## src/rtl/mem_access_stage_pkg.sv

```systemverilog
// Shared widths, flag encodings, FSM state codes and decode helpers for the
// memory-access stage and its data-alignment logic.
package mem_access_stage_pkg;

  localparam int XLEN           = 32;
  localparam int XREG_ADDRWIDTH = 5;

  localparam logic [XLEN-1:0] ZERO_32BIT = '0;

  localparam logic [4:0] NO_LOAD = 5'b00000;
  localparam logic [4:0] LOAD_B  = 5'b00001;
  localparam logic [4:0] LOAD_H  = 5'b00010;
  localparam logic [4:0] LOAD_W  = 5'b00100;
  localparam logic [4:0] LOAD_BU = 5'b01000;
  localparam logic [4:0] LOAD_HU = 5'b10000;

  localparam logic [2:0] NO_STORE = 3'b000;
  localparam logic [2:0] STORE_B  = 3'b001;
  localparam logic [2:0] STORE_H  = 3'b010;
  localparam logic [2:0] STORE_W  = 3'b100;

  localparam logic [1:0] ST_IDLE = 2'd0;
  localparam logic [1:0] ST_REQ  = 2'd1;
  localparam logic [1:0] ST_WAIT = 2'd2;

  typedef enum logic [1:0] {
    OP_ALU   = 2'd0,
    OP_LOAD  = 2'd1,
    OP_STORE = 2'd2
  } op_kind_e;

  // Instruction record held while a memory transaction is in flight.
  typedef struct packed {
    logic [XLEN-1:0]           addr;
    logic [XLEN-1:0]           sdata;
    logic [XREG_ADDRWIDTH-1:0] rd_addr;
    logic [4:0]                load_flag;
    logic [2:0]                store_flag;
    logic                      is_load;
  } mem_rec_t;

  // A nonzero load flag always wins; an unknown load code is a plain ALU op.
  function automatic op_kind_e decode_op(input logic [4:0] lf, input logic [2:0] sf);
    op_kind_e kind;
    kind = OP_ALU;
    if (lf != NO_LOAD) begin
      if (lf inside {LOAD_B, LOAD_H, LOAD_W, LOAD_BU, LOAD_HU}) begin
        kind = OP_LOAD;
      end
    end else if (sf inside {STORE_B, STORE_H, STORE_W}) begin
      kind = OP_STORE;
    end
    return kind;
  endfunction

  function automatic logic is_misaligned(input logic [4:0] lf, input logic [2:0] sf,
                                         input logic [1:0] addr_lo);
    op_kind_e kind;
    logic     half_acc;
    logic     word_acc;
    kind     = decode_op(lf, sf);
    half_acc = ((kind == OP_LOAD) && (lf inside {LOAD_H, LOAD_HU})) ||
               ((kind == OP_STORE) && (sf == STORE_H));
    word_acc = ((kind == OP_LOAD) && (lf == LOAD_W)) ||
               ((kind == OP_STORE) && (sf == STORE_W));
    return (half_acc && addr_lo[0]) || (word_acc && (addr_lo != 2'b00));
  endfunction

  function automatic logic [3:0] store_strobe(input logic [2:0] sf, input logic [1:0] addr_lo);
    logic [3:0] strb;
    case (sf)
      STORE_B: strb = 4'b0001 << addr_lo;
      STORE_H: strb = 4'b0011 << addr_lo;
      STORE_W: strb = 4'b1111;
      default: strb = 4'b0000;
    endcase
    return strb;
  endfunction

  function automatic logic [XLEN-1:0] store_wdata(input logic [2:0] sf, input logic [XLEN-1:0] d);
    logic [XLEN-1:0] wd;
    case (sf)
      STORE_B: wd = {4{d[7:0]}};
      STORE_H: wd = {2{d[15:0]}};
      STORE_W: wd = d;
      default: wd = ZERO_32BIT;
    endcase
    return wd;
  endfunction

endpackage

```

## src/rtl/mem_access_stage_if.sv

```systemverilog
// Data-memory bus between the memory-access stage (master) and the data
// memory (slave): req/gnt request phase followed by rvalid read data.
interface mem_access_stage_if;
  import mem_access_stage_pkg::*;

  logic            dmem_req_o;
  logic            dmem_we_o;
  logic [XLEN-1:0] dmem_addr_o;
  logic [3:0]      dmem_wstrb_o;
  logic [XLEN-1:0] dmem_wdata_o;
  logic            dmem_gnt_i;
  logic            dmem_rvalid_i;
  logic [XLEN-1:0] dmem_rdata_i;

  modport master (
    output dmem_req_o,
    output dmem_we_o,
    output dmem_addr_o,
    output dmem_wstrb_o,
    output dmem_wdata_o,
    input  dmem_gnt_i,
    input  dmem_rvalid_i,
    input  dmem_rdata_i
  );

  modport slave (
    input  dmem_req_o,
    input  dmem_we_o,
    input  dmem_addr_o,
    input  dmem_wstrb_o,
    input  dmem_wdata_o,
    output dmem_gnt_i,
    output dmem_rvalid_i,
    output dmem_rdata_i
  );

endinterface

```

## src/rtl/load_data_align.sv

```systemverilog
// Selects the addressed byte/half/word out of a read word and sign- or
// zero-extends it according to the load kind. Purely combinational.
module load_data_align
  import mem_access_stage_pkg::*;
(
  input  logic [XLEN-1:0] rdata_i,
  input  logic [1:0]      addr_lo_i,
  input  logic [4:0]      load_flag_i,
  output logic [XLEN-1:0] data_o
);

  logic [7:0]  byte_lane [4];
  logic [15:0] half_lane [2];
  logic [7:0]  byte_sel;
  logic [15:0] half_sel;

  for (genvar gi = 0; gi < 4; gi++) begin : g_byte_lane
    assign byte_lane[gi] = rdata_i[8*gi +: 8];
  end

  for (genvar gi = 0; gi < 2; gi++) begin : g_half_lane
    assign half_lane[gi] = rdata_i[16*gi +: 16];
  end

  assign byte_sel = byte_lane[addr_lo_i];
  assign half_sel = half_lane[addr_lo_i[1]];

  always_comb begin
    case (load_flag_i)
      LOAD_B:  data_o = {{(XLEN-8){byte_sel[7]}}, byte_sel};
      LOAD_BU: data_o = {{(XLEN-8){1'b0}}, byte_sel};
      LOAD_H:  data_o = {{(XLEN-16){half_sel[15]}}, half_sel};
      LOAD_HU: data_o = {{(XLEN-16){1'b0}}, half_sel};
      LOAD_W:  data_o = rdata_i;
      default: data_o = ZERO_32BIT;
    endcase
  end

endmodule

```

## src/rtl/mem_access_stage.sv

```systemverilog
// Memory-access pipeline stage: issues the data-memory transaction for an
// ALU-computed address, aligns load data and emits one writeback per instruction.
module mem_access_stage
  import mem_access_stage_pkg::*;
(
  input  logic                      clk,
  input  logic                      rst,

  input  logic                      in_valid,
  output logic                      in_ready,
  input  logic [XLEN-1:0]           alu_result_in,
  input  logic                      rd_en_in,
  input  logic [XREG_ADDRWIDTH-1:0] rd_addr_in,
  input  logic [4:0]                load_flag_in,
  input  logic [2:0]                store_flag_in,
  input  logic [XLEN-1:0]           store_data_in,

  mem_access_stage_if.master        dmem,

  output logic                      wb_valid_o,
  output logic                      wb_en_o,
  output logic [XREG_ADDRWIDTH-1:0] wb_addr_o,
  output logic [XLEN-1:0]           wb_data_o,
  output logic                      misalign_o,
  output logic [XLEN-1:0]           misalign_addr_o
);

  logic [1:0]                state_q, state_d;
  mem_rec_t                  rec_q, rec_d;
  logic                      wb_valid_q, wb_valid_d;
  logic                      wb_en_q, wb_en_d;
  logic [XREG_ADDRWIDTH-1:0] wb_addr_q, wb_addr_d;
  logic [XLEN-1:0]           wb_data_q, wb_data_d;
  logic                      misalign_q, misalign_d;
  logic [XLEN-1:0]           misalign_addr_q, misalign_addr_d;

  op_kind_e                  acc_kind;
  logic                      acc_misalign;
  logic                      accept;
  logic                      in_req;
  logic [XLEN-1:0]           load_data;

  assign in_ready     = (state_q == ST_IDLE);
  assign accept       = in_valid && in_ready;
  assign acc_kind     = decode_op(load_flag_in, store_flag_in);
  assign acc_misalign = is_misaligned(load_flag_in, store_flag_in, alu_result_in[1:0]);
  assign in_req       = (state_q == ST_REQ);

  load_data_align u_load_data_align (
    .rdata_i     (dmem.dmem_rdata_i),
    .addr_lo_i   (rec_q.addr[1:0]),
    .load_flag_i (rec_q.load_flag),
    .data_o      (load_data)
  );

  always_comb begin
    state_d         = state_q;
    rec_d           = rec_q;
    wb_valid_d      = 1'b0;
    wb_en_d         = 1'b0;
    wb_addr_d       = '0;
    wb_data_d       = ZERO_32BIT;
    misalign_d      = 1'b0;
    misalign_addr_d = misalign_addr_q;

    case (state_q)
      ST_IDLE: begin
        if (accept) begin
          rec_d.addr       = alu_result_in;
          rec_d.sdata      = store_data_in;
          rec_d.rd_addr    = rd_addr_in;
          rec_d.load_flag  = load_flag_in;
          rec_d.is_load    = (acc_kind == OP_LOAD);
          // Loads never drive strobes, even when a store code rides along.
          rec_d.store_flag = (acc_kind == OP_STORE) ? store_flag_in : NO_STORE;

          if (acc_kind == OP_ALU) begin
            wb_valid_d = 1'b1;
            wb_en_d    = rd_en_in && (rd_addr_in != '0);
            wb_addr_d  = rd_addr_in;
            wb_data_d  = alu_result_in;
          end else if (acc_misalign) begin
            wb_valid_d      = 1'b1;
            wb_addr_d       = rd_addr_in;
            misalign_d      = 1'b1;
            misalign_addr_d = alu_result_in;
          end else begin
            state_d = ST_REQ;
          end
        end
      end

      ST_REQ: begin
        if (dmem.dmem_gnt_i) begin
          if (rec_q.is_load) begin
            state_d = ST_WAIT;
          end else begin
            state_d    = ST_IDLE;
            wb_valid_d = 1'b1;
            wb_addr_d  = rec_q.rd_addr;
          end
        end
      end

      ST_WAIT: begin
        if (dmem.dmem_rvalid_i) begin
          state_d    = ST_IDLE;
          wb_valid_d = 1'b1;
          wb_en_d    = (rec_q.rd_addr != '0);
          wb_addr_d  = rec_q.rd_addr;
          wb_data_d  = load_data;
        end
      end

      default: begin
        state_d = ST_IDLE;
      end
    endcase
  end

  always_ff @(posedge clk) begin
    if (rst) begin
      state_q         <= ST_IDLE;
      rec_q           <= '0;
      wb_valid_q      <= 1'b0;
      wb_en_q         <= 1'b0;
      wb_addr_q       <= '0;
      wb_data_q       <= ZERO_32BIT;
      misalign_q      <= 1'b0;
      misalign_addr_q <= ZERO_32BIT;
    end else begin
      state_q         <= state_d;
      rec_q           <= rec_d;
      wb_valid_q      <= wb_valid_d;
      wb_en_q         <= wb_en_d;
      wb_addr_q       <= wb_addr_d;
      wb_data_q       <= wb_data_d;
      misalign_q      <= misalign_d;
      misalign_addr_q <= misalign_addr_d;
    end
  end

  // Bus fields come straight from the held record, so they stay stable until gnt.
  assign dmem.dmem_req_o   = in_req;
  assign dmem.dmem_we_o    = in_req && !rec_q.is_load;
  assign dmem.dmem_addr_o  = in_req ? {rec_q.addr[XLEN-1:2], 2'b00} : ZERO_32BIT;
  assign dmem.dmem_wstrb_o = in_req ? store_strobe(rec_q.store_flag, rec_q.addr[1:0]) : 4'b0000;
  assign dmem.dmem_wdata_o = in_req ? store_wdata(rec_q.store_flag, rec_q.sdata) : ZERO_32BIT;

  assign wb_valid_o      = wb_valid_q;
  assign wb_en_o         = wb_en_q;
  assign wb_addr_o       = wb_addr_q;
  assign wb_data_o       = wb_data_q;
  assign misalign_o      = misalign_q;
  assign misalign_addr_o = misalign_addr_q;

endmodule

```

## src/flat_wrapper.sv

```systemverilog
// flat-port wrapper written by rule: the top's interface ports become plain ports
module mem_access_stage_flat import mem_access_stage_pkg::*;
  (clk, rst, in_valid, in_ready, alu_result_in, rd_en_in, rd_addr_in, load_flag_in, store_flag_in, store_data_in, wb_valid_o, wb_en_o, wb_addr_o, wb_data_o, misalign_o, misalign_addr_o, dmem_dmem_req_o, dmem_dmem_we_o, dmem_dmem_addr_o, dmem_dmem_wstrb_o, dmem_dmem_wdata_o, dmem_dmem_gnt_i, dmem_dmem_rvalid_i, dmem_dmem_rdata_i);
  mem_access_stage_if dmem_i ();
  input  logic clk;
  input  logic rst;
  input  logic in_valid;
  output logic in_ready;
  input  logic [XLEN-1:0] alu_result_in;
  input  logic rd_en_in;
  input  logic [XREG_ADDRWIDTH-1:0] rd_addr_in;
  input  logic [4:0] load_flag_in;
  input  logic [2:0] store_flag_in;
  input  logic [XLEN-1:0] store_data_in;
  output logic wb_valid_o;
  output logic wb_en_o;
  output logic [XREG_ADDRWIDTH-1:0] wb_addr_o;
  output logic [XLEN-1:0] wb_data_o;
  output logic misalign_o;
  output logic [XLEN-1:0] misalign_addr_o;
  output wire logic [$bits(dmem_i.dmem_req_o)-1:0] dmem_dmem_req_o;
  output wire logic [$bits(dmem_i.dmem_we_o)-1:0] dmem_dmem_we_o;
  output wire logic [$bits(dmem_i.dmem_addr_o)-1:0] dmem_dmem_addr_o;
  output wire logic [$bits(dmem_i.dmem_wstrb_o)-1:0] dmem_dmem_wstrb_o;
  output wire logic [$bits(dmem_i.dmem_wdata_o)-1:0] dmem_dmem_wdata_o;
  input wire logic [$bits(dmem_i.dmem_gnt_i)-1:0] dmem_dmem_gnt_i;
  input wire logic [$bits(dmem_i.dmem_rvalid_i)-1:0] dmem_dmem_rvalid_i;
  input wire logic [$bits(dmem_i.dmem_rdata_i)-1:0] dmem_dmem_rdata_i;
  assign dmem_dmem_req_o = dmem_i.dmem_req_o;
  assign dmem_dmem_we_o = dmem_i.dmem_we_o;
  assign dmem_dmem_addr_o = dmem_i.dmem_addr_o;
  assign dmem_dmem_wstrb_o = dmem_i.dmem_wstrb_o;
  assign dmem_dmem_wdata_o = dmem_i.dmem_wdata_o;
  assign dmem_i.dmem_gnt_i = dmem_dmem_gnt_i;
  assign dmem_i.dmem_rvalid_i = dmem_dmem_rvalid_i;
  assign dmem_i.dmem_rdata_i = dmem_dmem_rdata_i;
  mem_access_stage u_core (.clk(clk), .rst(rst), .in_valid(in_valid), .in_ready(in_ready), .alu_result_in(alu_result_in), .rd_en_in(rd_en_in), .rd_addr_in(rd_addr_in), .load_flag_in(load_flag_in), .store_flag_in(store_flag_in), .store_data_in(store_data_in), .dmem(dmem_i), .wb_valid_o(wb_valid_o), .wb_en_o(wb_en_o), .wb_addr_o(wb_addr_o), .wb_data_o(wb_data_o), .misalign_o(misalign_o), .misalign_addr_o(misalign_addr_o));
endmodule
```

## config.mk

```make
export PLATFORM = ihp-sg13g2
export DESIGN_NAME = mem_access_stage_flat
export DESIGN_NICKNAME = d
export VERILOG_FILES = /design/src/rtl/mem_access_stage_pkg.sv /design/src/rtl/mem_access_stage_if.sv /design/src/rtl/load_data_align.sv /design/src/rtl/mem_access_stage.sv /design/src/flat_wrapper.sv
export SDC_FILE = /design/constraint.sdc
export NUM_CORES = 1
export LEC_CHECK = 0
export ABC_CLOCK_PERIOD_IN_PS = 1400
export BUFFER_PORTS_ARGS = -buffer_cell sg13g2_buf_4
export CAP_MARGIN = 20
export CORE_UTILIZATION = 40
export DETAILED_ROUTE_END_ITERATION = 12
export GPL_ROUTABILITY_DRIVEN = 0
export GPL_TIMING_DRIVEN = 0
export PLACE_DENSITY = 0.63
export SLEW_MARGIN = 40
export SYNTH_ARGS = -nofsm -noshare
export SYNTH_HDL_FRONTEND = slang
export SYNTH_SLANG_ARGS = --single-unit
```

## constraint.sdc

```tcl
create_clock -name clk -period 1.4 [get_ports clk]
set_input_delay 0.07 -clock clk [delete_from_list [all_inputs] [get_ports clk]]
set_output_delay 0.07 -clock clk [all_outputs]
set_load 0.03 [all_outputs]
```

==> results of run 1 <==
[per-stage QoR]
stage                     hold slack, ps  total power (µW)  utilization [%]  setup slack (ps)
after detailed placement             240              7290             55.4              -498
final                               37.2             12600             68.8             -54.4
after global placement               240              7220             54.0              29.6
after CTS                           1.65             12500             66.6              -119
after floorplan                      176              6740                -               288
after global routing                29.8             13000             68.8              -142
[critical path, stage by stage, from the launching register on]
cell and delay [ps]:
dfrbpq_2 200, inv_4 30, nand2_2 90, inv_4 40, nand2b_2 60, buf_8 80
a21oi_2 90, buf_8 110, nor2_2 70, nor2b_1 90, buf_4 140
[area by class of cell]
class | count | area [µm²]
Clock buffer | 49 | 1500
Tie cell | 154 | 1120
Inverter | 58 | 330
Clock inverter | 8 | 43.5
Multi-Input combinational cell | 660 | 6380
Timing Repair Buffer | 483 | 7080
Buffer | 84 | 1160
Fill cell | 1742 | 11400
Sequential cell | 152 | 7460
[cells in the final DEF, fill, tap and decap left out, types with 6 or more instances in the layout]
cell / netlist / layout
nand3_1: 14 / 14
nand2_1: 164 / 163
nor2_1: 27 / 15
and2_1: 36 / 35
nand3b_1: 37 / 37
nor2b_2: 3 / 7
buf_8: 3 / 81
a22oi_1: 31 / 31
a21o_1: 34 / 34
tiehi: 1 / 152
o21ai_1: 104 / 104
a21oi_2: 1 / 6
buf_1: 43 / 106
dlygate4sd3_1: 0 / 103
dfrbpq_1: 152 / 147
a221oi_1: 11 / 11
mux2_1: 10 / 10
inv_1: 55 / 62
nor2b_1: 19 / 15
nand2b_1: 8 / 7
buf_4: 18 / 259
nor2_2: 2 / 14
buf_16: 0 / 28
nand4_1: 15 / 15
buf_2: 28 / 39
a21oi_1: 116 / 111
[what timing repair did]
action | in CTS | in global routing
setup buffers | 33 | 32
endpoints found under the setup margin | 174 | 154
endpoints found under the hold margin | 150 | 1
gates resized for setup | 119 | 92
hold buffers | 102 | 1
pin swaps | 17 | 30
[sequential cells by signal (all words and copies together) (netlist names)]
signal	flops
u_core.wb_data_o	32
u_core.wb_valid_o	1
u_core.wb_addr_o	5
u_core.misalign_o	1
u_core.misalign_addr_o	32
u_core.rec_q	78
u_core.state_q	2
u_core.wb_en_o	1
[power groups by stage]
stage | combinational [µW] | clock [µW] | sequential, µW
2_1_floorplan | 484 | 0 | 6260
3_3_place_gp | 1000 | 0 | 6220
3_5_place_dp | 1070 | 0 | 6220
4_1_cts | 1340 | 5030 | 6170
5_1_grt | 1560 | 5240 | 6190
6_report | 1460 | 5000 | 6180
[path summary, 6_finish.rpt]
check,from,end,slack (ps),depth (start not counted)
hold / removal,dmem_dmem_rdata_i[4],u_core.wb_data_o[4],40,5
hold reg to reg,u_core.rec_q[69],u_core.rec_q[69],290,2
setup reg to reg,u_core.state_q[1],u_core.wb_data_o[10],30,11
setup / recovery,u_core.state_q[1],dmem_dmem_wdata_o[1],-50,10
[routing by layer]
layer / routed length, µm / global-route usage (%) / share of wire [%] / up-vias
Metal4: 2420 / 0.360 / 4.9 / 6
Metal1: - / - / - / 4606
Metal2: 25000 / 30.3 / 50 / 4363
Metal3: 22300 / 19.8 / 45 / 332
Metal5: 40 / 0 / 0.080 / -
[kinds of logic after synthesis]
| group | synth area share [%] |
|---|---|
| compound gates | 19.7 |
| xor+xnor | 0.485 |
| buf+inv | 8.18 |
| flops | 49.8 |
| mux | 1.21 |
| other cells | 0.0971 |
| simple gates | 20.6 |
==> results.tsv, run 1 <==
metric	value	unit
status	finished, violations left	
failing checks	fanout limit, setup timing	
Worst Path Max Fanout	8	
# setup viols final	27	
CTS tree	built	
die width	228	µm
Vias	9307	
type of origin of the critical path	flop	
# rows	50	
top_reg_cell synth	dfrbpq_1	
Worst Max-Slew Pin Slew	330	ps
GRT Resource Usage Total	12.3	%
Clk pwr share	39.6	%
Initial Util	41.0	%
Synth cell types	39	
Internal	10300	µW
Port-buffer cells	251	
placed cell count	1437	
synth cell count leaders	nand2_1 (164), dfrbpq_1 (152), a21oi_1 (116)	
crit end category	output pin	
switch share	18.8	%
Root Driver	buf_8	
initial antenna violation count	0	
skew final	5.36	ps
largest net degree at the start of global routing	17	
Logic pwr share	11.5	%
Post-route DRC	0	
TritonCTS Buffers	49	
first-pass iteration count of the detailed router	5	
vias in the first global route	9353	
Peak VDD IR	0.0788	V
I/O pins	258	
DR vias/cell	5.65	
Initial DRC Count	595	
min Tclk post-route	1450	ps
Worst Slack Setup Final	-54.4	ps
max-slew violations	0	
Yosys reg bits	152	
count leader, synth	nand2_1	
die boundary height	228	µm
Clk Latency, worst-skew pair	370	ps
P_sw	2370	µW
Seq/Total Area, Yosys	49.8	%
worst endpoint required time	1330	ps
routed len/inst	30.2	µm
final hold vios	0	
Synth area leaders	dfrbpq_1 (50%), nand2_1 (8.0%), a21oi_1 (7.0%), o21ai_1 (6.3%), nand3b_1 (3.1%)	
Final ANT Viol Nets	0	
Mapped Area	0.0150	mm²
synth warn	1	
CTS clock-pin slew for the worst setup and hold paths	30	ps
area share of the largest cell type after synthesis	49.8	%
Avg Inst Size Synth	15.5	µm²
final cell count without fillers	1648	
Synth area leader	dfrbpq_1	
CTS max path bufs	3	
Sum Neg Setup Slack	-536	ps
Core ar.	0.0365	mm²
maxcap violations	0	
Setup CP Type	reg -> out	
fraction of layout cells with a size suffix above 1	27.7	%
pins over their fanout limit	1	
GR Overflow Total	0	
Tapcells	0	
period utilisation layout	104	%
Design Area, Final	0.0251	mm²
Pwr per Cell Area	504	mW/mm²
post-DP HPWL	38.1	mm
RSZ-0062 raised after global routing	true	
leakage power total	0.955	µW
post-synthesis cell count	964	
final net count	1757	
H-tree depth	5	
Num Clock Sinks	152	
Placed Area	0.0202	mm²
part of the power in registers	48.9	%
global-route wire length before repair	71.7	mm
crit path DAT	1380	ps
Post-Route WL	49.8	mm
Diodes inserted	0	
Min-Delay Path Class	in -> reg	
Area Overhead vs Synth	67.7	%
Die ar.	0.0521	mm²
Slew headroom	86.9	%
FMAX	0.688	GHz
No activity file was read; power rests on OpenSTA's default activity.
==> inputs of run 2 (changes only) <==
Settings changed: RECOVER_POWER set to 100.
==> results.tsv, run 2 (synthesis gave the netlist of run 1 again) <==
metric	value	unit	change
status	finished, violations left		
failing checks	fanout limit, setup timing		
maxcap violations	0		unchanged
crit path DAT	1380	ps	about the same
Clk Latency, worst-skew pair	370	ps	about the same
initial antenna violation count	0		unchanged
crit-path max cell delay	200	ps	about the same
vias in the first global route	9353		unchanged
Post-Route WL	49.8	mm	about the same
Design Power	12600	µW	-0.38%
Pwr per Cell Area	513	mW/mm²	+1.8%
GR Overflow Total	0		unchanged
RSZ-0062 raised after global routing	true		
Num Clock Sinks	152		unchanged
Diodes inserted	0		unchanged
Worst Max-Slew Pin Slew	323	ps	-6.34 ps
WHS	32.5	ps	-4.72 ps
crit path launch	u_core.state_q[1]		
Worst path slowest cell	dfrbpq_2		
largest net degree at the start of global routing	17		unchanged
first-pass iteration count of the detailed router	5		unchanged
Top reg by flops	u_core.rec_q		
Placed Area	0.0202	mm²	unchanged
Die ar.	0.0521	mm²	unchanged
Slew headroom	87.1	%	+0.25 points
I/O pins	258		unchanged
crit end category	output pin		
FMAX	0.688	GHz	about the same
Area Overhead vs Synth	64.2	%	
# setup viols final	30		+11%
worst endpoint required time	1330	ps	about the same
Post-route DRC	0		unchanged
GRT Resource Usage Total	12.3	%	unchanged
CTS clock-pin slew for the worst setup and hold paths	30	ps	about the same
H-tree depth	5		unchanged
CTS tree	built		
pins over their fanout limit	1		unchanged
CTS max path bufs	3		unchanged
routed len/inst	30.2	µm	about the same
fraction of layout cells with a size suffix above 1	23.2	%	-4.5 points
post-place setup slack	-498	ps	unchanged
Port-buffer cells	251		unchanged
Vias	9255		-0.56%
Initial DRC Count	604		+1.5%
period utilisation layout	104	%	about the same
Core ar.	0.0365	mm²	unchanged
Metal2 Routed Length	25.1	mm	+0.44%
Worst Path Max Fanout	8		unchanged
Setup CP Type	reg -> out		
DR vias/cell	5.62		-0.56%
Metal3 wire length	22.4	mm	+0.29%
type of origin of the critical path	flop		
most frequent cells in the layout	buf_4 (187), buf_1 (180), nand2_1 (163), tiehi (152), dfrbpq_1 (147)		
Min-Delay Path Class	in -> reg		
final hold vios	0		unchanged
Final ANT Viol Nets	0		unchanged
Initial Util	41.0	%	unchanged
Critical Path, Cell by Cell	inv_4 > nand2_2 > inv_4 > nand2b_2 > buf_8 > a21oi_2 > buf_8 > nor2_2 > nor2b_1 > buf_4		
most common cell after layout, fill and taps aside	buf_4		
Design Area, Final	0.0245	mm²	-2.1%
worst hold start	dmem_dmem_rdata_i[4]		
max reg flops	78		unchanged
TritonCTS Buffers	49		unchanged
max-slew violations	0		unchanged
global-route wire length before repair	71.7	mm	unchanged
# rows	50		unchanged
die boundary height	228	µm	unchanged
final net count	1757		unchanged
skew final	5.43	ps	+0.0704 ps
leakage power total	0.967	µW	+1.3%
DR WL Metal4	2.31	mm	-4.3%
min Tclk post-route	1450	ps	-0.608 ps
post-DP HPWL	38.1	mm	unchanged
worst r2r src	u_core.state_q[1]		
Peak VDD IR	0.0789	V	+0.14%
Worst Slack Setup Final	-53.8	ps	+0.608 ps
Root Driver	buf_8		
Tapcells	0		unchanged
die width	228	µm	unchanged
## run 2: cell types whose count changed in the layout (fill, tap and decap cells not counted)
cell,change
buf_4,-72
buf_1,+74
buf_2,-2
## run 2: final timing paths
path / endpoint / slack [ps] / depth (start not counted)
worst max-delay path: dmem_dmem_wdata_o[1] / -50 / 10
worst min register to register: u_core.rec_q[69] / 290 / 2
worst min-delay path: u_core.wb_data_o[4] / 30 / 5
worst max register to register: u_core.misalign_addr_o[22] / 20 / 9
## run 2: through the flow
stage / util, % / instances / setup TNS, ps
final: 67.3 / 1648 / -507
after global routing: 67.3 / 1648 / -6050
after CTS: 66.6 / 1625 / -2990
after detailed placement: 55.4 / 1437 / -23530
after global placement: 54.0 / 1367 / 0
after floorplan: - / 1116 / 0
## run 2: repair_timing
action	4_1_cts	5_1_grt
endpoints found under the hold margin	150	1
endpoints found under the setup margin	174	154
pin swaps	17	30
gates resized for setup	119	92
hold buffers	102	1
setup buffers	33	32
## run 2: layout make-up
cell class / count / area [µm²]
fillers: 1787 / 11900
flip-flops and latches: 152 / 7460
repair buffers: 483 / 6560
multi-input cells: 660 / 6380
clock buffers: 49 / 1500
plain buffers: 84 / 1160
tie cells: 154 / 1120
inverters: 58 / 330
clock inverters: 8 / 43.5
## run 2: routing by layer
layer   up-vias  track usage, %  share of wire (%)
Metal5        -               0                  0
Metal4        0           0.360                4.6
Metal3      314            19.8                 45
Metal2     4337            30.3                 50
Metal1     4604               -                  -
## run 2: report_power, final
part | switching (µW) | total (µW) | internal, µW
sequential | 64.8 | 6180 | 6110
combinational | 702 | 1420 | 717
clock | 1600 | 5000 | 3400
## run 2: critical path, delay by kind of cell, from the launching register on
family	cells	cell delay (ps)
AOI/OAI and AO/OA	1	90
DFF	1	200
and+or+nand+nor	4	310
buffers and inverters	5	400
==> inputs of run 3 (changes only) <==
Settings changed: CTS_BUF_LIST set to sg13g2_buf_8.
==> results.tsv, run 3 (synthesis gave the netlist of run 1 again) <==
metric	value	unit	change
status	finished, violations left		
failing checks	fanout limit, setup timing		
most frequent cells in the layout	buf_4 (198), buf_1 (179), nand2_1 (163), tiehi (152), dfrbpq_1 (147)		
largest net degree at the start of global routing	17		unchanged
max-slew violations	0		unchanged
Metal2 Routed Length	24.4	mm	-2.7%
Tapcells	0		unchanged
FMAX	0.713	GHz	+3.7%
fin util	64.1	%	-3.2 points
die boundary height	228	µm	unchanged
crit path DAT	1330	ps	-50 ps
Top reg by flops	u_core.rec_q		
Sum Neg Setup Slack	-2.49	ps	+505 ps
Worst Max-Slew Pin Slew	338	ps	+14.2 ps
uppermost layer routed	Metal5		
WHS	27.9	ps	-4.62 ps
# rows	50		unchanged
I/O pins	258		unchanged
P_sw	2170	µW	-8.2%
leakage power total	0.999	µW	+3.3%
GR Overflow Total	0		unchanged
Area Overhead vs Synth	56.3	%	
CTS tree	built		
skew final	6.34	ps	+0.906 ps
Port-buffer cells	251		unchanged
Initial DRC Count	610		+0.99%
TritonCTS Buffers	49		unchanged
Die ar.	0.0521	mm²	unchanged
CTS clock-pin slew for the worst setup and hold paths	30	ps	about the same
routed len/inst	30.1	µm	-0.46%
Worst Path Max Fanout	8		unchanged
RSZ-0062 raised after global routing	true		
Vias	9018		-2.6%
pins over their fanout limit	1		unchanged
maxcap violations	0		unchanged
# setup viols final	1		-97%
Setup CP Type	reg -> out		
Logic pwr share	11.3	%	about the same
post-place setup slack	-498	ps	unchanged
crit end category	output pin		
worst endpoint required time	1330	ps	about the same
fill count	1913		+7.1%
fraction of layout cells with a size suffix above 1	22.9	%	-0.30 points
Metal3 wire length	21.9	mm	-2.3%
Critical Path, Cell by Cell	inv_4 > nand2_2 > inv_4 > nand2b_2 > buf_8 > a21oi_2 > buf_8 > nor2_2 > nor2b_1 > buf_4		
type of origin of the critical path	flop		
CTS max path bufs	3		unchanged
Root Driver	buf_8		
crit-path max cell delay	200	ps	about the same
Post-Route WL	48.6	mm	-2.3%
GRT Resource Usage Total	12.3	%	-0.085 points
final hold vios	0		unchanged
H-tree depth	5		unchanged
part of the power in registers	53.8	%	+4.8 points
global-route wire length before repair	70.9	mm	-1.1%
Design Power	11500	µW	-8.8%
first-pass iteration count of the detailed router	4		-1
switch share	18.9	%	+0.12 points
Internal	9310	µW	-9.0%
Clk pwr share	34.9	%	-4.8 points
Min-Delay Path Class	in -> reg		
period utilisation layout	100	%	-3.7 points
Num Clock Sinks	152		unchanged
Slew headroom	86.5	%	-0.57 points
initial antenna violation count	0		unchanged
crit path launch	u_core.state_q[1]		
worst hold start	store_flag_in[0]		
worst r2r src	u_core.rec_q[6]		
post-DP HPWL	38.1	mm	unchanged
Initial Util	41.0	%	unchanged
Core ar.	0.0365	mm²	unchanged
min Tclk post-route	1400	ps	-51.3 ps
Final ANT Viol Nets	0		unchanged
die width	228	µm	unchanged
Worst Slack Setup Final	-2.49	ps	+51.3 ps
Worst path slowest cell	dfrbpq_2		
vias in the first global route	9236		-1.3%
Post-route DRC	0		unchanged
final net count	1726		-1.8%
DR WL Metal4	2.34	mm	+1.0%
most common cell after layout, fill and taps aside	buf_4		
Diodes inserted	0		unchanged
DR vias/cell	5.58		-0.69%
Peak VDD IR	0.0592	V	-25%
Clk Latency, worst-skew pair	310	ps	-60 ps
Pwr per Cell Area	491	mW/mm²	-4.2%
max reg flops	78		unchanged
-- run 3: changes by cell type in the layout (fill, tap and decap cells not counted), moves of 2 or more --
cell	previous run	this run
a21oi_1	111	113
a21oi_2	6	4
and2_1	35	32
and2_2	1	4
buf_16	28	5
buf_4	187	198
dlygate4sd3_1	103	85
-- run 3: worst paths after layout --
path,endpoint,slack (ps),depth (start not counted)
hold / removal,u_core.rec_q[1],30,3
hold reg to reg,u_core.rec_q[69],290,2
setup / recovery,dmem_dmem_wdata_o[1],-2,10
setup reg to reg,u_core.wb_data_o[15],60,9
-- run 3: critical path, delay by kind of cell, from the launching register on --
kind            cells  cell delay (ps)
flops               1              200
simple gates        4              310
buf+inv             5              410
compound gates      1               90
-- run 3: area by class of cell --
type                    count  area [µm²]  share of cell area, %
flip-flops and latches    152        7460                   31.9
multi-input cells         660        6370                   27.3
repair buffers            453        5940                   25.4
clock buffers              49        1160                   4.95
tie cells                 154        1120                   4.78
plain buffers              83         953                   4.08
inverters                  58         330                   1.41
clock inverters             8        43.5                  0.186
-- run 3: power groups by stage --
stage / Clock (µW) / Combinational, µW / Sequential, µW
after global placement: 0 / 1000 / 6220
final: 4010 / 1300 / 6170
after global routing: 4250 / 1410 / 6180
after detailed placement: 0 / 1070 / 6220
after CTS: 4050 / 1300 / 6170
after floorplan: 0 / 484 / 6260
-- run 3: per-layer routing --
layer / global-route usage, % / up-vias
Metal4: 0.553 / 2
Metal2: 30.0 / 4153
Metal1: - / 4554
Metal3: 19.6 / 309
Metal5: 0 / -
-- run 3: per-stage QoR --
step	instance area, µm²	instances
finish	23400	1617
global route	23400	1617
CTS	23600	1599
detailed placement	20200	1437
global placement	19700	1367
floorplan	16100	1116
-- run 3: repair_timing --
action | 4_1_cts | 5_1_grt
hold endpoints to repair | 145 | 0
pin swaps | 15 | 21
setup buffers | 24 | 28
hold buffers | 85 | 0
setup endpoints to repair | 174 | 150
gates resized for setup | 111 | 51
